[config.mk]
export PLATFORM = asap7
export DESIGN_NAME = complex_divider
export DESIGN_NICKNAME = d
export VERILOG_FILES = /design/src/rtl/complex_divider_pkg.sv /design/src/rtl/complex_divider_div.sv /design/src/rtl/complex_divider.sv
export SDC_FILE = /design/constraint.sdc
export NUM_CORES = 1
export LEC_CHECK = 0
export ABC_AREA = 1
export BUFFER_PORTS_ARGS = -buffer_cell BUFx2_ASAP7_75t_R
export CORE_MARGIN = 0.5
export CORE_UTILIZATION = 55
export CORNER = WC
export CTS_CLUSTER_DIAMETER = 8
export DETAILED_ROUTE_END_ITERATION = 16
export PLACE_DENSITY = 0.77
export REMOVE_ABC_BUFFERS = 1
export SLEW_MARGIN = 0
export SYNTH_ARGS = -nofsm -noshare
export SYNTH_HDL_FRONTEND = slang
export SYNTH_HIERARCHICAL = 1
export SYNTH_MINIMUM_KEEP_SIZE = 0
export SYNTH_SLANG_ARGS = --single-unit
[constraint.sdc]
# times in ps, capacitances in fF
create_clock -name CLK -period 4240 [get_ports CLK]
set_input_delay 424 -clock CLK [delete_from_list [all_inputs] [get_ports CLK]]
set_output_delay 424 -clock CLK [all_outputs]
set_load 1 [all_outputs]
[src/rtl/complex_divider_pkg.sv]
// -----------------------------------------------------------------------------
// complex_div_pkg
//   Shared types and width helpers for the sequential complex divider.
//   - state_e      : top-level FSM states (IDLE -> MUL -> DIV -> IDLE)
//   - prod_sel_e   : which operand pair the shared multiplier uses on each
//                    product edge, and which accumulator receives it
//   - calc_*       : derived widths from the operand width W and FRAC
// -----------------------------------------------------------------------------
package complex_div_pkg;

    typedef enum logic [1:0] {
        IDLE = 2'd0,
        MUL  = 2'd1,
        DIV  = 2'd2
    } state_e;

    // Product schedule; the encoding doubles as the product counter value k.
    typedef enum logic [2:0] {
        SEL_CC = 3'd0,  // den    += c*c
        SEL_DD = 3'd1,  // den    += d*d
        SEL_AC = 3'd2,  // num_re += a*c
        SEL_BD = 3'd3,  // num_re += b*d
        SEL_BC = 3'd4,  // num_im += b*c
        SEL_AD = 3'd5   // num_im -= a*d
    } prod_sel_e;

    localparam int W_DEFAULT    = 8;
    localparam int FRAC_DEFAULT = 4;

    // Product / denominator width.
    function automatic int calc_pw(input int w);
        return 2 * w;
    endfunction

    // Signed numerator accumulator width.
    function automatic int calc_nw(input int w);
        return 2 * w + 1;
    endfunction

    // Signed quotient output width.
    function automatic int calc_qw(input int w, input int frac);
        return w + 1 + frac;
    endfunction

    // Restoring-division iteration count (one quotient bit per edge).
    function automatic int calc_n(input int w, input int frac);
        return 2 * w + frac;
    endfunction

endpackage

[src/rtl/complex_divider_div.sv]
// -----------------------------------------------------------------------------
// seq_restoring_divider
//   Unsigned sequential restoring divider, one quotient bit per clock edge.
//   The dividend register shifts out its MSB into the partial remainder and
//   shifts the new quotient bit in at the LSB, so after ITER steps it holds
//   the quotient of (dividend >> (DW-ITER)) / divisor.
//
//   Ports:
//     clk_i       clock, rising edge
//     rst_i       asynchronous active-high reset
//     start_i     load dividend/divisor and begin ITER steps
//     dividend_i  unsigned dividend (DW bits)
//     divisor_i   unsigned divisor (VW bits)
//     quotient_o  low QOW bits of the quotient *after* the step taken at the
//                 coming edge; final when done_o is high
//     done_o      high in the cycle whose rising edge performs the last step
//
//   A zero divisor yields an all-ones quotient; the caller masks it.
// -----------------------------------------------------------------------------
module seq_restoring_divider
    import complex_div_pkg::*;
#(
    parameter int DW   = 20,
    parameter int VW   = 16,
    parameter int ITER = 20,
    parameter int QOW  = 12
) (
    input  logic            clk_i,
    input  logic            rst_i,
    input  logic            start_i,
    input  logic [DW-1:0]   dividend_i,
    input  logic [VW-1:0]   divisor_i,
    output logic [QOW-1:0]  quotient_o,
    output logic            done_o
);

    localparam int CW = $clog2(ITER + 1);

    logic [VW:0]   rem_q;
    logic [DW-1:0] dq_q;
    logic [VW-1:0] dv_q;
    logic [CW-1:0] cnt_q;

    logic [VW:0]   rem_sh;
    logic [VW:0]   rem_d;
    logic [DW-1:0] dq_d;
    logic          ge;

    // rem_q carries one spare bit so the true shifted remainder is never
    // truncated; it can only become set when the divisor is zero.
    always_comb begin
        rem_sh = {rem_q[VW-1:0], dq_q[DW-1]};
        ge     = rem_q[VW] | (rem_sh >= {1'b0, dv_q});
        rem_d  = ge ? (rem_sh - {1'b0, dv_q}) : rem_sh;
        dq_d   = {dq_q[DW-2:0], ge};
    end

    assign quotient_o = dq_d[QOW-1:0];
    assign done_o     = (cnt_q == CW'(1));

    always_ff @(posedge clk_i or posedge rst_i) begin
        if (rst_i) begin
            rem_q <= '0;
            dq_q  <= '0;
            dv_q  <= '0;
            cnt_q <= '0;
        end else if (start_i) begin
            rem_q <= '0;
            dq_q  <= dividend_i;
            dv_q  <= divisor_i;
            cnt_q <= CW'(ITER);
        end else if (cnt_q != '0) begin
            rem_q <= rem_d;
            dq_q  <= dq_d;
            cnt_q <= cnt_q - CW'(1);
        end
    end

endmodule

[src/rtl/complex_divider.sv]
// -----------------------------------------------------------------------------
// complex_divider
//   Sequential complex divider: Q = (a+jb)/(c+jd)
//                                  = ((ac+bd) + j(bc-ad)) / (c^2+d^2)
//   One shared WxW signed multiplier is used over six product edges, then two
//   lockstep restoring dividers produce the fixed-point quotients with FRAC
//   fractional bits, truncated toward zero.
//
//   Ports:
//     CLK, RST              clock (rising) / asynchronous active-high reset
//     IN_VALID, IN_READY    operand handshake
//     OP_1..OP_4            a, b, c, d (signed, W bits)
//     OUT_VALID             one-cycle pulse with a new result
//     REAL_PART_Q           signed real quotient (W+1+FRAC bits)
//     IMAG_PART_Q           signed imag quotient (W+1+FRAC bits)
//     DIV_BY_ZERO           c = d = 0 for the current result
//     DBG_STATE             current FSM state, for observation only
//
//   Handshake: operands are captured on the rising edge where
//   IN_VALID && IN_READY; IN_READY is high exactly when the FSM is IDLE
//   (including the OUT_VALID cycle). IN_VALID while busy is ignored and OP_*
//   are not sampled. Results and DIV_BY_ZERO hold until the next OUT_VALID.
//
//   Latency: accept edge + 6 product edges + 2W+FRAC divide edges; OUT_VALID
//   is high in the cycle after the last divide edge.
// -----------------------------------------------------------------------------
module complex_divider
    import complex_div_pkg::*;
#(
    parameter int W    = W_DEFAULT,
    parameter int FRAC = FRAC_DEFAULT
) (
    input  logic                   CLK,
    input  logic                   RST,
    input  logic                   IN_VALID,
    output logic                   IN_READY,
    input  logic signed [W-1:0]    OP_1,
    input  logic signed [W-1:0]    OP_2,
    input  logic signed [W-1:0]    OP_3,
    input  logic signed [W-1:0]    OP_4,
    output logic                   OUT_VALID,
    output logic signed [W+FRAC:0] REAL_PART_Q,
    output logic signed [W+FRAC:0] IMAG_PART_Q,
    output logic                   DIV_BY_ZERO,
    output state_e                 DBG_STATE
);

    localparam int PW = calc_pw(W);
    localparam int NW = calc_nw(W);
    localparam int QW = calc_qw(W, FRAC);
    localparam int N  = calc_n(W, FRAC);

    // ------------------------------------------------------------------
    // State and operand registers
    // ------------------------------------------------------------------
    state_e               state_q;
    prod_sel_e            k_q;
    logic signed [W-1:0]  a_q, b_q, c_q, d_q;
    logic [PW-1:0]        den_q;
    logic signed [NW-1:0] num_re_q, num_im_q;
    logic                 neg_re_q, neg_im_q, dbz_q;

    logic                 out_valid_q;
    logic [QW-1:0]        real_q, imag_q;
    logic                 dbz_out_q;

    // ------------------------------------------------------------------
    // Shared multiplier and accumulator next-values
    // ------------------------------------------------------------------
    logic signed [W-1:0]  mul_a, mul_b;
    logic signed [PW-1:0] prod;
    logic [NW-1:0]        prod_ext;
    logic [PW-1:0]        den_d;
    logic signed [NW-1:0] num_re_d, num_im_d;

    always_comb begin
        mul_a = c_q;
        mul_b = c_q;
        case (k_q)
            SEL_CC: begin mul_a = c_q; mul_b = c_q; end
            SEL_DD: begin mul_a = d_q; mul_b = d_q; end
            SEL_AC: begin mul_a = a_q; mul_b = c_q; end
            SEL_BD: begin mul_a = b_q; mul_b = d_q; end
            SEL_BC: begin mul_a = b_q; mul_b = c_q; end
            SEL_AD: begin mul_a = a_q; mul_b = d_q; end
            default: begin mul_a = c_q; mul_b = c_q; end
        endcase
    end

    assign prod     = mul_a * mul_b;
    assign prod_ext = {prod[PW-1], prod};

    always_comb begin
        den_d    = den_q;
        num_re_d = num_re_q;
        num_im_d = num_im_q;
        case (k_q)
            SEL_CC, SEL_DD: den_d    = den_q + prod;      // squares are >= 0
            SEL_AC, SEL_BD: num_re_d = num_re_q + prod_ext;
            SEL_BC:         num_im_d = num_im_q + prod_ext;
            SEL_AD:         num_im_d = num_im_q - prod_ext;
            default: ;
        endcase
    end

    // ------------------------------------------------------------------
    // Divider load: magnitudes of the final numerators (taken from the
    // k=5 next-values), scaled by 2^FRAC. |num| <= 2^(2W-1) fits PW bits.
    // ------------------------------------------------------------------
    logic [PW-1:0] abs_re, abs_im;
    logic          div_start;
    logic [QW-2:0] quo_re, quo_im;
    logic          done_re, done_im, div_done;

    assign abs_re    = num_re_d[NW-1] ? PW'(-num_re_d) : num_re_d[PW-1:0];
    assign abs_im    = num_im_d[NW-1] ? PW'(-num_im_d) : num_im_d[PW-1:0];
    assign div_start = (state_q == MUL) && (k_q == SEL_AD);

    seq_restoring_divider #(
        .DW   (N),
        .VW   (PW),
        .ITER (N),
        .QOW  (QW - 1)
    ) u_div_re (
        .clk_i      (CLK),
        .rst_i      (RST),
        .start_i    (div_start),
        .dividend_i ({abs_re, {FRAC{1'b0}}}),
        .divisor_i  (den_d),
        .quotient_o (quo_re),
        .done_o     (done_re)
    );

    seq_restoring_divider #(
        .DW   (N),
        .VW   (PW),
        .ITER (N),
        .QOW  (QW - 1)
    ) u_div_im (
        .clk_i      (CLK),
        .rst_i      (RST),
        .start_i    (div_start),
        .dividend_i ({abs_im, {FRAC{1'b0}}}),
        .divisor_i  (den_d),
        .quotient_o (quo_im),
        .done_o     (done_im)
    );

    assign div_done = done_re & done_im;

    // Reapply the numerator sign; a zero magnitude stays +0.
    logic [QW-1:0] res_re, res_im;
    assign res_re = neg_re_q ? (QW'(0) - {1'b0, quo_re}) : {1'b0, quo_re};
    assign res_im = neg_im_q ? (QW'(0) - {1'b0, quo_im}) : {1'b0, quo_im};

    // ------------------------------------------------------------------
    // FSM with registered outputs
    // ------------------------------------------------------------------
    always_ff @(posedge CLK or posedge RST) begin
        if (RST) begin
            state_q     <= IDLE;
            k_q         <= SEL_CC;
            a_q         <= '0;
            b_q         <= '0;
            c_q         <= '0;
            d_q         <= '0;
            den_q       <= '0;
            num_re_q    <= '0;
            num_im_q    <= '0;
            neg_re_q    <= 1'b0;
            neg_im_q    <= 1'b0;
            dbz_q       <= 1'b0;
            out_valid_q <= 1'b0;
            real_q      <= '0;
            imag_q      <= '0;
            dbz_out_q   <= 1'b0;
        end else begin
            out_valid_q <= 1'b0;
            case (state_q)
                IDLE: begin
                    if (IN_VALID) begin
                        a_q      <= OP_1;
                        b_q      <= OP_2;
                        c_q      <= OP_3;
                        d_q      <= OP_4;
                        den_q    <= '0;
                        num_re_q <= '0;
                        num_im_q <= '0;
                        k_q      <= SEL_CC;
                        state_q  <= MUL;
                    end
                end
                MUL: begin
                    den_q    <= den_d;
                    num_re_q <= num_re_d;
                    num_im_q <= num_im_d;
                    if (k_q == SEL_AD) begin
                        neg_re_q <= num_re_d[NW-1];
                        neg_im_q <= num_im_d[NW-1];
                        dbz_q    <= (den_d == '0);
                        state_q  <= DIV;
                    end else begin
                        k_q <= prod_sel_e'(k_q + 3'd1);
                    end
                end
                DIV: begin
                    if (div_done) begin
                        real_q      <= dbz_q ? '0 : res_re;
                        imag_q      <= dbz_q ? '0 : res_im;
                        dbz_out_q   <= dbz_q;
                        out_valid_q <= 1'b1;
                        state_q     <= IDLE;
                    end
                end
                default: state_q <= IDLE;
            endcase
        end
    end

    assign IN_READY    = (state_q == IDLE);
    assign OUT_VALID   = out_valid_q;
    assign REAL_PART_Q = real_q;
    assign IMAG_PART_Q = imag_q;
    assign DIV_BY_ZERO = dbz_out_q;
    assign DBG_STATE   = state_q;

endmodule

==> flow_summary.rst, run 1 <==
.. list-table::
   :header-rows: 1

   * - Metric
     - Value
   * - Number of global-route vias before repair
     - 19800
   * - Clk sink count
     - 234
   * - Slew margin rel.
     - 0.124
   * - Startpoint Class
     - flip-flop
   * - Fin Clk Skew
     - 19.1 ps
   * - Overall die area
     - 615 µm²
   * - Synth Register Bits
     - 234
   * - Routed M3 length
     - 3230 µm
   * - Start of the worst register-to-register path
     - k_q[1]$_DFFE_PP0P_
   * - Routed Wire Length
     - 5860 µm
   * - Data required time of the worst path
     - 4333 ps
   * - Maximum buffer depth of the clock tree
     - 3
   * - Wire length per cell after detailed routing
     - 2.03 µm
   * - Minimum clock period
     - 2162 ps
   * - Worst path arrival time
     - 2255 ps
   * - Final Hold Fails
     - 0
   * - Critical path endpoint category
     - flip-flop
   * - Latest clock arrival within the worst-skew pair
     - 143 ps
   * - Worst setup path class
     - flip-flop to flip-flop
   * - Residual DRC count
     - 0
   * - Launch point of the critical path
     - k_q[1]$_DFFE_PP0P_
   * - Maximum clock frequency
     - 463 MHz
   * - Per-instance average area after synthesis
     - 0.123 µm²
   * - Wire length of the first global-routing pass
     - 9530 µm
   * - HP Start
     - dbz_q$_DFFE_PP0P_
   * - Fraction of final layout cells sized beyond drive strength 1
     - 0.193
   * - Gr ovfl total
     - 0
   * - Wire length on M2
     - 1980 µm
   * - Number of buffers added on ports
     - 65
   * - Pin count of the biggest net entering global routing
     - 77
   * - Number of max-slew violations in the final report
     - 0
   * - HPWL after detailed placement
     - 4540 µm
   * - Nets
     - 2796
   * - I/O pin count
     - 66
   * - Area added between synthesis and finish
     - 6.27%
   * - GRT Overall Usage
     - 0.116
   * - CTS tree
     - done
   * - Clock root cell
     - BUFx8_ASAP7_75t_R
   * - Cell variety after synth
     - 48
   * - Cell count after synthesis
     - 2528
   * - Top Layer Used
     - M5
   * - Total number of placement rows
     - 88
   * - Status
     - completed
   * - Type of the worst min-delay path
     - flip-flop to flip-flop
   * - Most frequent cell on the critical path
     - FAx1_ASAP7_75t_R
   * - Register area share after synthesis
     - 0.285
   * - Inserted Diodes
     - 0
   * - DRC marker count from the first detailed-route iteration
     - 490
   * - H-tree Lvls
     - 1
   * - Count of nets left with antenna violations after detail routing
     - 0
   * - CTS resizes
     - 0
   * - M4 wire length
     - 515 µm
   * - Routability congestion estimate
     - 0.573
   * - Peak per-stage delay on the critical path
     - 169 ps
   * - Mapped cell area
     - 312 µm²
   * - Setup repair after global routing missed its margin
     - no
   * - Warnings from Yosys
     - 34
   * - Vias per std cell
     - 7.28
   * - Number of hold buffers added after CTS
     - 0
   * - Total Neg Setup Slack
     - 0 ps
   * - Post-CTS Setup Bufs
     - 0
   * - Max_cap viols
     - 0
   * - Worst hold slack after final layout
     - 81.8 ps
   * - Critical-path top delay cell
     - FAx1_ASAP7_75t_R
   * - Setup violations, final
     - 0
   * - Slew at the pin closest to its max-slew limit
     - 280 ps
   * - Routed via count
     - 21000
   * - Number of buffers added by the clock tree synthesis step
     - 25
   * - Core box area
     - 565 µm²
   * - Height of the die
     - 24.8 µm
   * - Clock transition at the registers of the reported paths
     - 23 ps
   * - Worst-path maximum fanout
     - 21
   * - Router iterations before antenna repair
     - 4
   * - Post-route clock period utilization
     - 0.510
   * - Initial Util
     - 0.552
   * - Die width
     - 24.8 µm
## flip-flops by register name (all words and copies together), names as in the netlist, 16 cells and up
name / cells
u_div_re/dv_q: 16
u_div_re/rem_q: 17
u_div_re/dq_q: 20
den_q: 16
u_div_im/dv_q: 16
u_div_im/dq_q: 20
num_re_q: 17
u_div_im/rem_q: 17
num_im_q: 17
## metrics by stage
step	setup slack [ps]	utilization	std cells	instance area, µm²
6_report	2078	0.586	2883	331
3_5_place_dp	2092	0.564	2838	319
5_1_grt	1989	0.586	2883	331
2_1_floorplan	2036	-	2577	307
4_1_cts	2084	0.586	2883	331
3_3_place_gp	2129	0.564	2838	319
## synth_stat cells (all sizes together)
| cell | instances | share of area |
|---|---|---|
| MAJ | 12 | 0.0051 |
| DFFASRHQN | 234 | 0.28 |
| AO221 | 38 | 0.018 |
| AOI21 | 115 | 0.043 |
| INV | 462 | 0.066 |
| AOI211 | 2 | 0.0011 |
| OA211 | 1 | 0.00037 |
| AO22 | 7 | 0.0029 |
| FA | 72 | 0.047 |
| XNOR2 | 44 | 0.023 |
| TIELO | 1 | 0.00014 |
| NOR3 | 24 | 0.015 |
| OR3 | 27 | 0.0076 |
| NOR2 | 281 | 0.080 |
| AND4 | 1 | 0.00033 |
| OA21 | 44 | 0.014 |
| XOR2 | 116 | 0.060 |
| AND3 | 31 | 0.0091 |
| NAND3 | 35 | 0.021 |
| AOI221 | 1 | 0.00066 |
| AO21 | 153 | 0.043 |
| TIEHI | 3 | 0.00042 |
| AND5 | 2 | 0.00075 |
| AOI22 | 7 | 0.0033 |
| OAI21 | 186 | 0.070 |
| NAND2 | 228 | 0.066 |
| OR5 | 4 | 0.0015 |
| AND2 | 125 | 0.038 |
| OAI22 | 12 | 0.0056 |
| OR2 | 6 | 0.0017 |
| AO32 | 65 | 0.024 |
| BUF | 189 | 0.048 |
## final cells by class
| class | instances | area (µm²) |
|---|---|---|
| clock inverters | 18 | 4.52 |
| repair buffers | 85 | 6.34 |
| inverters | 462 | 20.7 |
| fillers | 2811 | 233 |
| well taps | 176 | 5.13 |
| clock buffers | 27 | 7.96 |
| tie cells | 242 | 10.6 |
| multi-input cells | 1639 | 187 |
| flip-flops and latches | 234 | 88.7 |
## cell families (layout without fill, tap and decap cells)
family / after synthesis / count (layout) / synth area share
AOI/OAI and AO/OA: 631 / 631 / 0.226
xor gates and xnor gates: 160 / 160 / 0.0825
adders and majority gates: 84 / 84 / 0.0522
buffers and inverters: 651 / 592 / 0.114
DFF: 234 / 234 / 0.285
other: 4 / 242 / 0.000562
and+or+nand+nor: 764 / 764 / 0.240
## layer usage
| layer | GRT usage | vias up |
|---|---|---|
| M1 | - | 7886 |
| M7 | 0 | - |
| M4 | 0.0163 | 100 |
| M6 | 0 | 0 |
| M3 | 0.266 | 1132 |
| M5 | 0.0174 | 0 |
| M2 | 0.259 | 11900 |
## final timing paths
kind	depth (start not counted)	to	slack, ps
worst max-delay path	32	dbz_q$_DFFE_PP0P_	2078
worst min-delay path	1	dbz_q$_DFFE_PP0P_	82
worst max register to register	32	dbz_q$_DFFE_PP0P_	2078
worst min register to register	1	dbz_q$_DFFE_PP0P_	82
max in group asynchronous	3	den_q[3]$_DFFE_PP0P_	3681
min in group asynchronous	2	u_div_im/dv_q[11]$_DFFE_PP0P_	335
## worst max-delay path: cells and delay by family (launching register included)
family                     cells  cell delay [ps]
adders and majority gates      9              750
xor gates and xnor gates       1               71
buffers and inverters          8              507
and+or+nand+nor               10              523
DFF                            1               96
AOI/OAI and AO/OA              4              148
## cells in the final DEF, fill, tap and decap left out, types with 11 or more instances in the layout
cell                     count
OAI22x1_ASAP7_75t_R         12
AND2x2_ASAP7_75t_R         112
DFFASRHQNx1_ASAP7_75t_R    234
AND2x4_ASAP7_75t_R          13
XOR2x2_ASAP7_75t_R         115
OA21x2_ASAP7_75t_R          44
FAx1_ASAP7_75t_R            72
AOI21x1_ASAP7_75t_R        115
NAND2x1_ASAP7_75t_R        219
AND3x1_ASAP7_75t_R          30
XNOR2x2_ASAP7_75t_R         43
AO32x1_ASAP7_75t_R          65
NOR3x1_ASAP7_75t_R          17
INVx1_ASAP7_75t_R          442
BUFx16f_ASAP7_75t_R         22
MAJx2_ASAP7_75t_R           12
OAI21x1_ASAP7_75t_R        186
BUFx2_ASAP7_75t_R           81
AO221x1_ASAP7_75t_R         38
AO21x1_ASAP7_75t_R         153
OR3x1_ASAP7_75t_R           27
NAND3x1_ASAP7_75t_R         29
INVx2_ASAP7_75t_R           11
NOR2x1_ASAP7_75t_R         277
TIEHIx1_ASAP7_75t_R        234
Power of run 1 is not shown: default switching activity piles up to over one toggle a cycle in this logic, so the estimate is an artifact.
==> inputs of run 2 (changes only) <==
--- a/config.mk
+++ b/config.mk
@@ -12,7 +12,7 @@
 export CORNER = WC
 export CTS_CLUSTER_DIAMETER = 8
 export DETAILED_ROUTE_END_ITERATION = 16
-export PLACE_DENSITY = 0.77
+export PLACE_DENSITY = 0.8
 export REMOVE_ABC_BUFFERS = 1
 export SLEW_MARGIN = 0
 export SYNTH_ARGS = -nofsm -noshare
==> constraint.sdc (replaced) <==
# times in ps, capacitances in fF
create_clock -name CLK -period 1870 [get_ports CLK]
set_input_delay 187 -clock CLK [delete_from_list [all_inputs] [get_ports CLK]]
set_output_delay 187 -clock CLK [all_outputs]
set_load 1 [all_outputs]
==> run 2 against run 1 <==
Compared with the run above:
- register-to-register slack got worse by 2000 ps
- clock-buffer cell count fell by 2
- die area did not move
- hold slack improved by 1.9 ps
- core utilization rose by 0.18 points
==> flow_summary.rst, run 2 (synthesized netlist as in run 1, its figures left out) <==
.. list-table::
   :header-rows: 1

   * - Metric
     - Value
   * - GRT Overall Usage
     - 0.115 (was 0.116)
   * - Commonest non-fill, non-tap cells in the layout
     - 439 x INVx1_ASAP7_75t_R, 277 x NOR2x1_ASAP7_75t_R, 234 x DFFASRHQNx1_ASAP7_75t_R, 234 x TIEHIx1_ASAP7_75t_R, 218 x NAND2x1_ASAP7_75t_R (was 442 x INVx1_ASAP7_75t_R, 277 x NOR2x1_ASAP7_75t_R, 234 x DFFASRHQNx1_ASAP7_75t_R, 234 x TIEHIx1_ASAP7_75t_R, 219 x NAND2x1_ASAP7_75t_R)
   * - Fin Clk Skew
     - 14.6 ps (was 19.1 ps)
   * - Top cell family by delay on the critical path
     - adder cells (unchanged)
   * - Clk sink count
     - 234 (unchanged)
   * - Maximum buffer depth of the clock tree
     - 3 (unchanged)
   * - Router iterations before antenna repair
     - 4 (unchanged)
   * - Status
     - completed (unchanged)
   * - Most frequent cell on the critical path
     - FAx1_ASAP7_75t_R (unchanged)
   * - Total Neg Setup Slack
     - 0 ps (unchanged)
   * - Number of buffers added by the clock tree synthesis step
     - 21 (was 25)
   * - Latest clock arrival within the worst-skew pair
     - 134 ps (was 143 ps)
   * - Count of nets left with antenna violations after detail routing
     - 0 (unchanged)
   * - Final standard cell utilization of the core
     - 0.588 (was 0.586)
   * - Total number of placement rows
     - 88 (unchanged)
   * - Maximum clock frequency
     - 548 MHz (was 463 MHz)
   * - H-tree Lvls
     - 1 (unchanged)
   * - Area added between synthesis and finish
     - 6.60% (was 6.27%)
   * - Worst hold slack after final layout
     - 83.8 ps (was 81.8 ps)
   * - Inserted Diodes
     - 0 (unchanged)
   * - Number of global-route vias before repair
     - 19700 (was 19800)
   * - Placed Area
     - 319 µm² (about the same)
   * - Setup violations, final
     - 0 (unchanged)
   * - Final Hold Fails
     - 0 (unchanged)
   * - Routed Wire Length
     - 5840 µm (was 5860 µm)
   * - Peak per-stage delay on the critical path
     - 111 ps (was 169 ps)
   * - Count of buffering cells on the critical path with inverters included
     - 6 (was 8)
   * - Residual DRC count
     - 0 (unchanged)
   * - Instance count on the critical path
     - 32 (unchanged)
   * - Worst path arrival time
     - 1915 ps (was 2255 ps)
   * - Type of the worst min-delay path
     - input pin to flip-flop (was flip-flop to flip-flop)
   * - Minimum clock period
     - 1824 ps (was 2162 ps)
   * - Slew margin rel.
     - 0.119 (was 0.124)
   * - Worst-path maximum fanout
     - 7 (was 21)
   * - Cell depth of the worst min-delay path
     - 2 (was 1)
   * - I/O pin count
     - 66 (unchanged)
   * - Reg-to-reg setup timing slack
     - 46 ps (was 2078 ps)
   * - Slew at the pin closest to its max-slew limit
     - 282 ps (was 280 ps)
   * - Number of max-slew violations in the final report
     - 0 (unchanged)
   * - Initial Util
     - 0.552 (unchanged)
   * - Wire length per cell after detailed routing
     - 2.01 µm (was 2.03 µm)
   * - Height of the die
     - 24.8 µm (unchanged)
   * - Gr ovfl total
     - 0 (unchanged)
   * - Core box area
     - 565 µm² (unchanged)
   * - DRC marker count from the first detailed-route iteration
     - 506 (was 490)
   * - Wire length of the first global-routing pass
     - 9540 µm (was 9530 µm)
   * - Pin count of the biggest net entering global routing
     - 76 (was 77)
   * - Worst-case reg-to-reg path depth
     - 32 (unchanged)
   * - Largest registers in the final layout
     - u_div_im/dq_q (20), u_div_re/dq_q (20) (unchanged)
   * - Overall die area
     - 615 µm² (unchanged)
   * - Clock transition at the registers of the reported paths
     - 22 ps (was 23 ps)
   * - Vias per std cell
     - 7.26 (was 7.28)
   * - Post-route clock period utilization
     - 0.976 (was 0.510)
   * - Max_cap viols
     - 0 (unchanged)
   * - Number of buffers added on ports
     - 65 (unchanged)
   * - Nets
     - 2829 (was 2796)
   * - Data required time of the worst path
     - 1960 ps (was 4333 ps)
   * - Total non-filler cell area in the finished layout
     - 332 µm² (was 331 µm²)
   * - Routability congestion estimate
     - 0.580 (was 0.573)
   * - Most common library cell in the layout ignoring fill and taps
     - INVx1_ASAP7_75t_R (unchanged)
   * - Die width
     - 24.8 µm (unchanged)
   * - Startpoint Class
     - flip-flop (unchanged)
   * - Routed via count
     - 21100 (was 21000)
   * - Fraction of final layout cells sized beyond drive strength 1
     - 0.204 (was 0.193)
   * - Number of hold buffers added after CTS
     - 0 (unchanged)
   * - Critical-path top delay cell
     - FAx1_ASAP7_75t_R (unchanged)
   * - Clock root cell
     - BUFx8_ASAP7_75t_R (unchanged)
   * - HPWL after detailed placement
     - 4550 µm (was 4540 µm)
   * - Critical path endpoint category
     - flip-flop (unchanged)
   * - Worst setup path class
     - flip-flop to flip-flop (unchanged)
   * - CTS tree
     - done (unchanged)
run 2: changes by cell type in the layout (fill, tap and decap cells not counted), sizes merged:
cell	delta
BUF	+35
INV	-4
CKINVDC	-2
run 2: repair_timing:
item	4_1_cts	5_1_grt
pin swaps	3	14
endpoints found under the setup margin	26	31
setup buffers	3	25
resized for setup	3	11
run 2: metal layers:
metal / routed length (µm) / track usage / vias up / part of all wire
M7: 0 / 0 / - / 0
M6: 0 / 0 / 0 / 0
M5: 92 / 0.0156 / 0 / 0.016
M4: 525 / 0.0137 / 107 / 0.090
M3: 3260 / 0.263 / 1199 / 0.56
M2: 1970 / 0.264 / 11900 / 0.34
M1: - / - / 7943 / -
run 2: cell type report:
class                           instances  area (µm²)
Fill cell                            2830         232
Clock buffer                           25        6.82
Clock inverter                         12        3.27
Multi-Input combinational cell       1639         188
Tie cell                              242        10.6
Inverter                              462        20.8
Tap cell                              176        5.13
Sequential cell                       234        88.7
Timing Repair Buffer                  122        9.26
run 2: path summary, 6_finish.rpt:
check	end	from
min	a_q[3]$_DFFE_PP0P_	OP_1[3]
max in group asynchronous	c_q[0]$_DFFE_PP0P_	RST
max	dbz_q$_DFFE_PP0P_	k_q[1]$_DFFE_PP0P_
min in group asynchronous	u_div_im/dv_q[9]$_DFFE_PP0P_	RST
min reg2reg	dbz_q$_DFFE_PP0P_	dbz_q$_DFFE_PP0P_
max reg2reg	dbz_q$_DFFE_PP0P_	k_q[1]$_DFFE_PP0P_
run 2: stage by stage:
step / instances / worst slack, ps
after floorplan: 2577 / -334
after global placement: 2847 / -15.5
after detailed placement: 2847 / -47.9
after CTS: 2887 / 0.150
after global routing: 2912 / -7.33
final: 2912 / 45.6
Power of run 2 is left out for the same reason.
==> inputs of run 3 (changes only) <==
--- a/config.mk
+++ b/config.mk
@@ -5,7 +5,6 @@
 export SDC_FILE = /design/constraint.sdc
 export NUM_CORES = 1
 export LEC_CHECK = 0
-export ABC_AREA = 1
 export BUFFER_PORTS_ARGS = -buffer_cell BUFx2_ASAP7_75t_R
 export CORE_MARGIN = 0.5
 export CORE_UTILIZATION = 55
==> run 3 against run 2 <==
Compared with the run above:
- sequential share of layout area increased by 1.5 points
- hold slack got worse by 4.3 ps
- synthesized cell count decreased by 13%
- non-clock buffer count increased by 4
- wire length decreased by 2.4%
- global-route usage increased by 0.18 points
- area after synthesis decreased by 6.8%
- cell count decreased by 11%
- die area decreased by 6.6%
- critical endpoint is now u_div_im/dq_q[10]$_DFFE_PP0P_
- highest routed layer unchanged
==> flow_summary.rst, run 3 <==
.. list-table::
   :header-rows: 1

   * - Metric
     - Value
   * - Cell types with the highest counts after synthesis
     - 260 x INVx1_ASAP7_75t_R, 234 x DFFASRHQNx1_ASAP7_75t_R, 167 x AO21x1_ASAP7_75t_R (was 448 x INVx1_ASAP7_75t_R, 277 x NOR2x1_ASAP7_75t_R, 234 x DFFASRHQNx1_ASAP7_75t_R)
   * - Startpoint Class
     - flip-flop (unchanged)
   * - Largest registers in the final layout
     - u_div_im/dq_q (20), u_div_re/dq_q (20) (unchanged)
   * - Clk sink count
     - 234 (unchanged)
   * - Vias per std cell
     - 7.97 (was 7.26)
   * - Synth Register Bits
     - 234 (unchanged)
   * - Routability congestion estimate
     - 0.606 (was 0.580)
   * - Register area share after synthesis
     - 0.306 (was 0.285)
   * - M4 wire length
     - 596 µm (was 525 µm)
   * - Data required time of the worst path
     - 1963 ps (was 1960 ps)
   * - I/O pin count
     - 66 (unchanged)
   * - Worst-path maximum fanout
     - 6 (was 7)
   * - Main flop type after synthesis
     - DFFASRHQNx1_ASAP7_75t_R (unchanged)
   * - Critical path endpoint category
     - flip-flop (unchanged)
   * - Overall die area
     - 575 µm² (was 615 µm²)
   * - Mapped cell area
     - 290 µm² (was 312 µm²)
   * - Post-route clock period utilization
     - 0.970 (was 0.976)
   * - Routed Wire Length
     - 5700 µm (was 5840 µm)
   * - Per-instance average area after synthesis
     - 0.132 µm² (was 0.123 µm²)
   * - Warnings from Yosys
     - 34 (unchanged)
   * - Router iterations before antenna repair
     - 6 (was 4)
   * - DRC marker count from the first detailed-route iteration
     - 644 (was 506)
   * - Die width
     - 24.0 µm (was 24.8 µm)
   * - Most common cell in the netlist
     - INVx1_ASAP7_75t_R (unchanged)
   * - GRT Overall Usage
     - 0.117 (was 0.115)
   * - Maximum clock frequency
     - 551 MHz (was 548 MHz)
   * - Gr ovfl total
     - 0 (unchanged)
   * - Cell count after synthesis
     - 2193 (was 2528)
   * - Number of max-slew violations in the final report
     - 0 (unchanged)
   * - Clock transition at the registers of the reported paths
     - 23 ps (was 22 ps)
   * - Wire length per cell after detailed routing
     - 2.19 µm (was 2.01 µm)
   * - Yosys top cell by area
     - DFFASRHQNx1_ASAP7_75t_R (unchanged)
   * - Most common library cell in the layout ignoring fill and taps
     - INVx1_ASAP7_75t_R (unchanged)
   * - Number of placed instances with taps included
     - 2550 (was 2847)
   * - Number of global-route vias before repair
     - 18700 (was 19700)
   * - Nets
     - 2529 (was 2829)
   * - Number of buffers added on ports
     - 65 (unchanged)
   * - Maximum buffer depth of the clock tree
     - 3 (unchanged)
   * - Area fraction of the dominant cell type after synthesis
     - 0.306 (was 0.285)
   * - Wire length of the first global-routing pass
     - 9160 µm (was 9540 µm)
   * - Residual DRC count
     - 0 (unchanged)
   * - Worst setup path class
     - flip-flop to flip-flop (unchanged)
   * - Area added between synthesis and finish
     - 8.15% (was 6.60%)
   * - Dominant combinational cell family by area after synthesis
     - compound AO/OA/AOI/OAI gates (was simple AND/OR/NAND/NOR gates)
   * - PnR worst setup slack
     - 56.6 ps (was 45.6 ps)
   * - Pin count of the biggest net entering global routing
     - 62 (was 76)
   * - H-tree Lvls
     - 1 (unchanged)
   * - Setup violations, final
     - 0 (unchanged)
   * - Slew margin rel.
     - 0.0912 (was 0.119)
   * - Post-placement worst setup slack
     - -46.2 ps (was -47.9 ps)
   * - HPWL after detailed placement
     - 4260 µm (was 4550 µm)
   * - Total number of placement rows
     - 84 (was 88)
   * - Clock root cell
     - BUFx8_ASAP7_75t_R (unchanged)
   * - Number of hold buffers added after CTS
     - 0 (unchanged)
   * - Minimum clock period
     - 1813 ps (was 1824 ps)
   * - Routed M3 length
     - 3040 µm (was 3260 µm)
   * - Core box area
     - 519 µm² (was 565 µm²)
   * - Latest clock arrival within the worst-skew pair
     - 137 ps (was 134 ps)
   * - Final non-filler cell total
     - 2606 (was 2912)
   * - Final standard cell utilization of the core
     - 0.605 (was 0.588)
   * - Height of the die
     - 24.0 µm (was 24.8 µm)
   * - Count of nets left with antenna violations after detail routing
     - 0 (unchanged)
   * - Number of buffers added by the clock tree synthesis step
     - 22 (was 21)
   * - Inserted Diodes
     - 0 (unchanged)
   * - Type of the worst min-delay path
     - input pin to flip-flop (unchanged)
   * - Initial Util
     - 0.559 (was 0.552)
   * - Fin Clk Skew
     - 17.7 ps (was 14.6 ps)
   * - Slew at the pin closest to its max-slew limit
     - 291 ps (was 282 ps)
   * - Adder-Cell Fraction of Synth Area
     - 0.0701 (was 0.0522)
   * - Routed via count
     - 20800 (was 21100)
   * - Post-synthesis share of cell area spent on xor and xnor gates
     - 0.116 (was 0.0825)
   * - Peak per-stage delay on the critical path
     - 114 ps (was 111 ps)
   * - CTS tree
     - done (unchanged)
   * - Commonest non-fill, non-tap cells in the layout
     - 255 x INVx1_ASAP7_75t_R, 234 x DFFASRHQNx1_ASAP7_75t_R, 234 x TIEHIx1_ASAP7_75t_R (was 439 x INVx1_ASAP7_75t_R, 277 x NOR2x1_ASAP7_75t_R, 234 x DFFASRHQNx1_ASAP7_75t_R, 234 x TIEHIx1_ASAP7_75t_R, 218 x NAND2x1_ASAP7_75t_R)
   * - Final Hold Fails
     - 0 (unchanged)
   * - Fraction of final layout cells sized beyond drive strength 1
     - 0.311 (was 0.204)
   * - Post-synthesis compound-gate area fraction
     - 0.227 (was 0.226)
   * - Cell variety after synth
     - 48 (unchanged)
   * - Status
     - completed (unchanged)
   * - Top Layer Used
     - M5 (unchanged)
   * - Worst path arrival time
     - 1907 ps (was 1915 ps)
   * - Post-synthesis share of cell area spent on and, or, nand and nor gates
     - 0.197 (was 0.240)
   * - Wire length on M2
     - 1940 µm (was 1970 µm)
   * - Max_cap viols
     - 0 (unchanged)
   * - Critical-path top delay cell
     - DFFASRHQNx1_ASAP7_75t_R (was FAx1_ASAP7_75t_R)
   * - Async set-reset flop share out of synthesis
     - 1.00 (unchanged)
   * - Main area contributors after synthesis
     - DFFASRHQNx1_ASAP7_75t_R 31%, XNOR2x2_ASAP7_75t_R 8.1%, FAx1_ASAP7_75t_R 5.1%, AO21x1_ASAP7_75t_R 5.0%, NAND2x1_ASAP7_75t_R 4.8% (was DFFASRHQNx1_ASAP7_75t_R 28%, NOR2x1_ASAP7_75t_R 7.8%, OAI21x1_ASAP7_75t_R 7.0%, INVx1_ASAP7_75t_R 6.3%, NAND2x1_ASAP7_75t_R 6.1%)
run 3: layer usage:
metal  global-route usage  vias to the layer above
M3                  0.255                     1463
M6                      0                        0
M1                      -                     7477
M7                      0                        -
M5                 0.0195                        0
M2                  0.277                    11700
M4                 0.0160                      125
run 3: layout make-up:
cell class / instances / area [µm²]
multi-input combinational: 1532 / 177
inverter: 264 / 11.8
fill: 2524 / 205
clock buffer: 23 / 6.79
timing repair buffer: 126 / 9.46
clock inverter: 17 / 4.32
sequential: 234 / 88.7
tap: 168 / 4.90
tie: 242 / 10.6
run 3: cell families after synthesis:
family / count (synthesis)
compound gates: 581
xor+xnor: 208
fa+ha+maj: 115
buf+inv: 424
flops: 234
other cells: 4
simple gates: 627
run 3: repair_timing:
item / CTS / global route
pin swaps: 2 / 8
setup buffers: 5 / 10
resized for setup: 0 / 2
setup endpoints to repair: 26 / 31
cloned: 0 / 1
run 3: stage by stage:
step | area (µm²) | TNS, ps | hold slack [ps]
finish | 314 | 0 | 79.4
global route | 314 | -1.17 | 76.5
CTS | 313 | 0 | 74.9
detailed placement | 301 | -425 | 82.6
global placement | 301 | 0 | 81.4
floorplan | 288 | -1577 | 79.0
run 3: path summary, 6_finish.rpt:
kind	start	depth (start not counted)	slack (ps)	end
min in group asynchronous	RST	2	110	u_div_im/dv_q[15]$_DFFE_PP0P_
worst max-delay path	k_q[2]$_DFFE_PP0P_	33	57	u_div_im/dq_q[10]$_DFFE_PP0P_
max in group asynchronous	RST	3	1536	c_q[2]$_DFFE_PP0P_
worst min register to register	IMAG_PART_Q[0]$_DFFE_PP0P_	1	82	IMAG_PART_Q[0]$_DFFE_PP0P_
worst max register to register	k_q[2]$_DFFE_PP0P_	33	57	u_div_im/dq_q[10]$_DFFE_PP0P_
worst min-delay path	OP_4[1]	3	79	d_q[1]$_DFFE_PP0P_
run 3: critical path, delay by kind of cell (launching register included):
kind / cells / cell delay, ps
xor+xnor: 7 / 382
buf+inv: 6 / 232
flops: 1 / 114
compound gates: 7 / 334
simple gates: 8 / 373
fa+ha+maj: 5 / 328
Power of run 3 is left out for the same reason.
